**src/rtl/echo_request_m2p.sv**
```systemverilog
// Method-to-pipe request encoder: each accepted method call becomes one 128-bit
// message that is queued in a small circular buffer and drained onto the pipe.
module echo_request_m2p #(
  parameter int DEPTH = 2
) (
  input  logic                         CLK,
  input  logic                         nRST,
  input  logic                         method_say__ENA,
  input  logic [31:0]                  method_say_v,
  input  logic                         method_say2__ENA,
  input  logic [15:0]                  method_say2_a,
  input  logic [15:0]                  method_say2_b,
  input  logic                         method_setLeds__ENA,
  input  logic [7:0]                   method_setLeds_v,
  input  logic                         method_zsay4__ENA,
  output logic                         method_say__RDY,
  output logic                         method_say2__RDY,
  output logic                         method_setLeds__RDY,
  output logic                         method_zsay4__RDY,
  output logic                         pipe_enq__ENA,
  output logic [127:0]                 pipe_enq_v,
  input  logic                         pipe_enq__RDY,
  output logic [$clog2(DEPTH+1)-1:0]   count,
  output logic                         collision
);

  localparam int PW = $clog2(DEPTH);
  localparam int CW = $clog2(DEPTH + 1);
  localparam logic [CW-1:0] FULL = CW'(DEPTH);

  logic [127:0]  mem_q [DEPTH];
  logic [127:0]  mem_d [DEPTH];
  logic [PW-1:0] rd_ptr_q, rd_ptr_d;
  logic [PW-1:0] wr_ptr_q, wr_ptr_d;
  logic [CW-1:0] count_q, count_d;
  logic          collision_q, collision_d;

  logic          rdy;
  logic          any_ena;
  logic          multi_ena;
  logic          push;
  logic          pop;
  logic [127:0]  msg;

  always_comb begin
    rdy       = (count_q != FULL);
    any_ena   = method_say__ENA | method_say2__ENA | method_setLeds__ENA | method_zsay4__ENA;
    multi_ena = (method_say__ENA & (method_say2__ENA | method_setLeds__ENA | method_zsay4__ENA))
              | (method_say2__ENA & (method_setLeds__ENA | method_zsay4__ENA))
              | (method_setLeds__ENA & method_zsay4__ENA);
    push      = rdy & any_ena;
    pop       = (count_q != '0) & pipe_enq__RDY;

    // Fixed priority: say > say2 > setLeds > zsay4.
    if (method_say__ENA)
      msg = {64'd0, method_say_v, 16'd0, 16'd2};
    else if (method_say2__ENA)
      msg = {64'd0, method_say2_b, method_say2_a, 16'd1, 16'd2};
    else if (method_setLeds__ENA)
      msg = {88'd0, method_setLeds_v, 16'd2, 16'd2};
    else
      msg = {96'd0, 16'd3, 16'd1};

    mem_d = mem_q;
    if (push)
      mem_d[wr_ptr_q] = msg;

    wr_ptr_d    = push ? wr_ptr_q + 1'b1 : wr_ptr_q;
    rd_ptr_d    = pop  ? rd_ptr_q + 1'b1 : rd_ptr_q;
    collision_d = collision_q | (push & multi_ena);

    case ({push, pop})
      2'b10:   count_d = count_q + CW'(1);
      2'b01:   count_d = count_q - CW'(1);
      default: count_d = count_q;
    endcase
  end

  always_ff @(posedge CLK or negedge nRST) begin
    if (!nRST) begin
      for (int i = 0; i < DEPTH; i++)
        mem_q[i] <= '0;
      rd_ptr_q    <= '0;
      wr_ptr_q    <= '0;
      count_q     <= '0;
      collision_q <= 1'b0;
    end else begin
      mem_q       <= mem_d;
      rd_ptr_q    <= rd_ptr_d;
      wr_ptr_q    <= wr_ptr_d;
      count_q     <= count_d;
      collision_q <= collision_d;
    end
  end

  // The head entry is read straight from storage so the pipe never sees method inputs.
  assign pipe_enq_v          = mem_q[rd_ptr_q];
  assign pipe_enq__ENA       = pop;
  assign method_say__RDY     = rdy;
  assign method_say2__RDY    = rdy;
  assign method_setLeds__RDY = rdy;
  assign method_zsay4__RDY   = rdy;
  assign count               = count_q;
  assign collision           = collision_q;

endmodule

```
**config.mk**
```make
export PLATFORM = asap7
export DESIGN_NAME = echo_request_m2p
export DESIGN_NICKNAME = d
export VERILOG_FILES = /design/src/rtl/echo_request_m2p.sv
export SDC_FILE = /design/constraint.sdc
export NUM_CORES = 1
export LEC_CHECK = 0
export BUFFER_PORTS_ARGS = -buffer_cell BUFx4_ASAP7_75t_R
export CORE_MARGIN = 1.2
export CORE_UTILIZATION = 51
export CORNER = TC
export CTS_BUF_LIST = BUFx16f_ASAP7_75t_R
export CTS_CLUSTER_SIZE = 25
export DETAILED_ROUTE_END_ITERATION = 10
export PLACE_DENSITY = 0.83
export SETUP_SLACK_MARGIN = 40.0
export SYNTH_ARGS = -nofsm -noshare
export SYNTH_HDL_FRONTEND = slang
export SYNTH_SLANG_ARGS = --single-unit
```
**constraint.sdc**
```tcl
# times in ps, capacitances in fF
create_clock -name CLK -period 240 [get_ports CLK]
set_input_delay 12 -clock CLK [delete_from_list [all_inputs] [get_ports CLK]]
set_output_delay 12 -clock CLK [all_outputs]
set_load 10 [all_outputs]
```
==> summary.md <==
| Metric | Value |
|---|---|
| Status | complete, but fails checks |
| Failing checks | negative hold slack, negative setup slack |
| Peak Freq | 4030 MHz |
| Die width | 14.1 microns |
| Register area | between 20 and 30 sq um |
| Critical path data arrival time | between 200 and 250 ps |
| Startpoint Class | register |
| Final cell count without fillers | 858 |
| I/O Buffers | 122 |
| Distinct cells, synth | 28 |
| RSZ-0062 raised after global routing | yes |
| Final hold violation count | 4 |
| Seq/Total Area, Yosys | 41.9% |
| Top delay family on crit path | buffers and inverters |
| GPL Wtd Cong | 0.541 |
| Via count | 5485 |
| CP Depth | 5 |
| Worst path slowest cell | DFFASRHQNx1 |
| Leakage power | 83.0 nW |
| Synth Instances | 538 |
| Fill count | a little under 600 |
| Cell count after placement | about 800 |
| Post-synthesis register bit count | between 70 and 80 |
| Nets | 848 |
| Num CTS Buffers | 9 |
| Buf/Inv on CP | 3 |
| Root Buffer | BUFx16f |
| Deepest clock path buffer count | 2 |
| Main synth FF type | DFFASRHQNx1 |
| Setup ws final | -8.23 ps |
| HPWL after DPL | 1120 microns |
| Drt first-iter violations | 88 |
| CP Capture Type | output pin |
| Pwr/cell area | 41800 nW/um^2 |
| Worst R2R Path Depth | 6 |
| Total global routing overflow | 0 |
| Synth top area share | about two fifths |
| Ranking of synthesized cells by area | DFFASRHQNx1 42%, OA21x2 14%, BUFx2 12% |
| Critical Path Max Stage Delay | 63 ps |
| Max transition margin | between 30% and 40% |
| CP Max Fanout | 8 |
| Largest net degree at the start of global routing | 78 |
| # clock sinks | 77 |
| Drt total wl | 1840 microns |
| Fraction of layout cells with a size suffix above 1 | 54.5% |
| Hold_ws | -3.84 ps |
| Area of the multi-input gates | 34.4 sq um |
| Post-synth top cells | 116 x BUFx2, 96 x NAND2x1, 94 x OA21x2 |
| CTS H-tree depth | 3 |
| Min-delay worst type | input pin to asynchronous set/reset pin |
| Max-slew violations | 0 |
| Rows | between 40 and 50 |
| Mapped cell area | 69.6 sq um |
| First-pass GRT wire length | ~2700 microns |
| Worst R2R Setup Slack | -4 ps |
| Antenna Nets Post-Route | 0 |
| Worst-margin pin slew | 198 ps |
| Vias in the first global route | 5311 |
| GRT Total Usage | a little over a tenth |
| Pre-CTS setup slack | about 18 ps |
| Most common cell in the netlist | BUFx2 |
| Diode count | 0 |
| Worst EP required | 228 ps |
| Die Height | 14.1 microns |
| CTS tree | done |
| Max-cap violations | 0 |
| Clock skew | 3.38 ps |
| Post-DR vias/cell | roughly 6.4 |
| Ys async rst share | 100% |
| Reg2reg start | count[0] |
| Setup violators final | 29 |
| Wirelength per Cell | 2.15 microns |
| Worst flop-to-flop path endpoint | mem_q[42] |
| Synthesis Warnings | 1 |
| CP Cell Sequence | BUFx3 > BUFx12f > NAND2x1 > OA21x2 > BUFx6f |
| Total negative slack | -85.1 ps |
| Initial Util | 52.9% |
| Power Total | 4.34 mW |
| Minimum clock period | 248 ps |
| Final period utilization | 103% |
| Maximum vdd drop | roughly 16 mV |
| Clock Latency Late Sink | 47 ps |
| DRC | 0 |
| Die area | 198 sq um |
| Area of the core | 132 sq um |
| Clock transition at path regs | 11 ps |
| Area grow syn2layout | 49.0% |
| I/O pin cnt | 215 |
| Area leader, netlist | DFFASRHQNx1 |
| Critical path class | register to output pin |
| Synth Area per Inst | 0.129 sq um |
| Drt pass-1 iters | 4 |
-- stage by stage --
stage / utilization (%) / instance area (sq um) / hold WS [ps]
final: 78.8 / 104 / -3.84
after global routing: 78.8 / 104 / -1.06
after CTS: 75.2 / 99.0 / 2.94
after detailed placement: 63.9 / 84.1 / 53.6
after global placement: 63.9 / 84.1 / 53.9
after floorplan: - / 77.9 / -9.16
-- layout by cell type (no fill, tap or decap), drive strengths merged --
master     netlist  layout
OA22             8       8
AO32             1       1
OA21            94      94
AO21            22      22
AND2             3       3
AOI21            3       3
OA211            2       2
XOR2             1       1
NAND2           96      96
TIEHI            1      77
OR4              1       1
BUF            128     190
AO22            24      24
XNOR2            3       3
INV             46      53
DFFASRHQN       77      77
AO221            2       2
MAJ              1       1
AND3             9       9
TIELO            1      92
NOR2            12      12
NOR3             1       1
OR3              1       1
OR2              1       1
-- worst register-to-register path, stage delays in order (launching register included) --
cell,delay (ps)
DFFASRHQNx1,62
BUFx3,25
AO221x2,43
BUFx6f,29
BUFx12f,26
NAND2x2,19
OA21x2,23
-- cell type report --
type / instances / area share [%]
tap: 84 / 2.36
sequential: 77 / 28.1
tie: 169 / 7.13
timing repair buffer: 181 / 24.0
inverter: 46 / 2.02
multi-input combinational: 285 / 33.1
clock buffer: 9 / 2.78
clock inverter: 7 / 0.408
-- layer usage --
metal / routed length, microns / vias to the layer above / track usage (%) / part of all wire [%]
M7: 0 / - / 0 / 0
M6: 0 / 0 / 0 / 0
M5: 108 / 0 / 4.42 / 5.9
M4: 239 / 131 / 4.33 / 13
M3: 942 / 496 / 22.4 / 51
M2: 553 / 2914 / 22.1 / 30
M1: - / 1944 / - / -
-- how the worst max path moves through the flow --
stage                    startpoint             end  slack (ps)
CTS                        rd_ptr_q  pipe_enq_v[34]           1
finish                     rd_ptr_q  pipe_enq_v[36]          -8
global route               rd_ptr_q  pipe_enq_v[36]         -10
floorplan                  count[1]       mem_q[32]           4
detailed placement  method_say__ENA      mem_q[163]          18
global placement           count[1]       mem_q[47]          21
-- logic make-up (layout without fill, tap and decap cells) --
logic type,count (synthesis),count (layout),share of synthesized area (%)
buffers and inverters,174,243,16.8
AO/OA/AOI/OAI,156,156,24.4
adder cells (fa/ha/maj),1,1,0.188
AND/OR/NAND/NOR,124,124,15.7
other,2,169,0.126
flip-flops,77,77,41.9
XOR/XNOR,4,4,0.921
-- sequential cells by signal, indices dropped and copies added, names as in the netlist --
| register | cells |
|---|---|
| count | 2 |
| mem_q | 72 |
| rd_ptr_q | 1 |
| wr_ptr_q | 1 |
| collision | 1 |
-- timing repair --
action                     in CTS  in global routing
setup buffers                  20                  3
pin swaps                      10                 24
hold buffers                    0                  0
setup endpoints to repair     115                120
gates cloned                   21                  1
resized for setup             202                 73
-- power breakdown --
part / internal [mW] / switching, mW / leakage [nW]
Clock: 0.264 / 0.163 / 4.99
Sequential: 0.684 / 0.246 / 13.9
Combinational: 1.44 / 1.54 / 64.1
No activity file was read; power rests on OpenSTA's default activity.
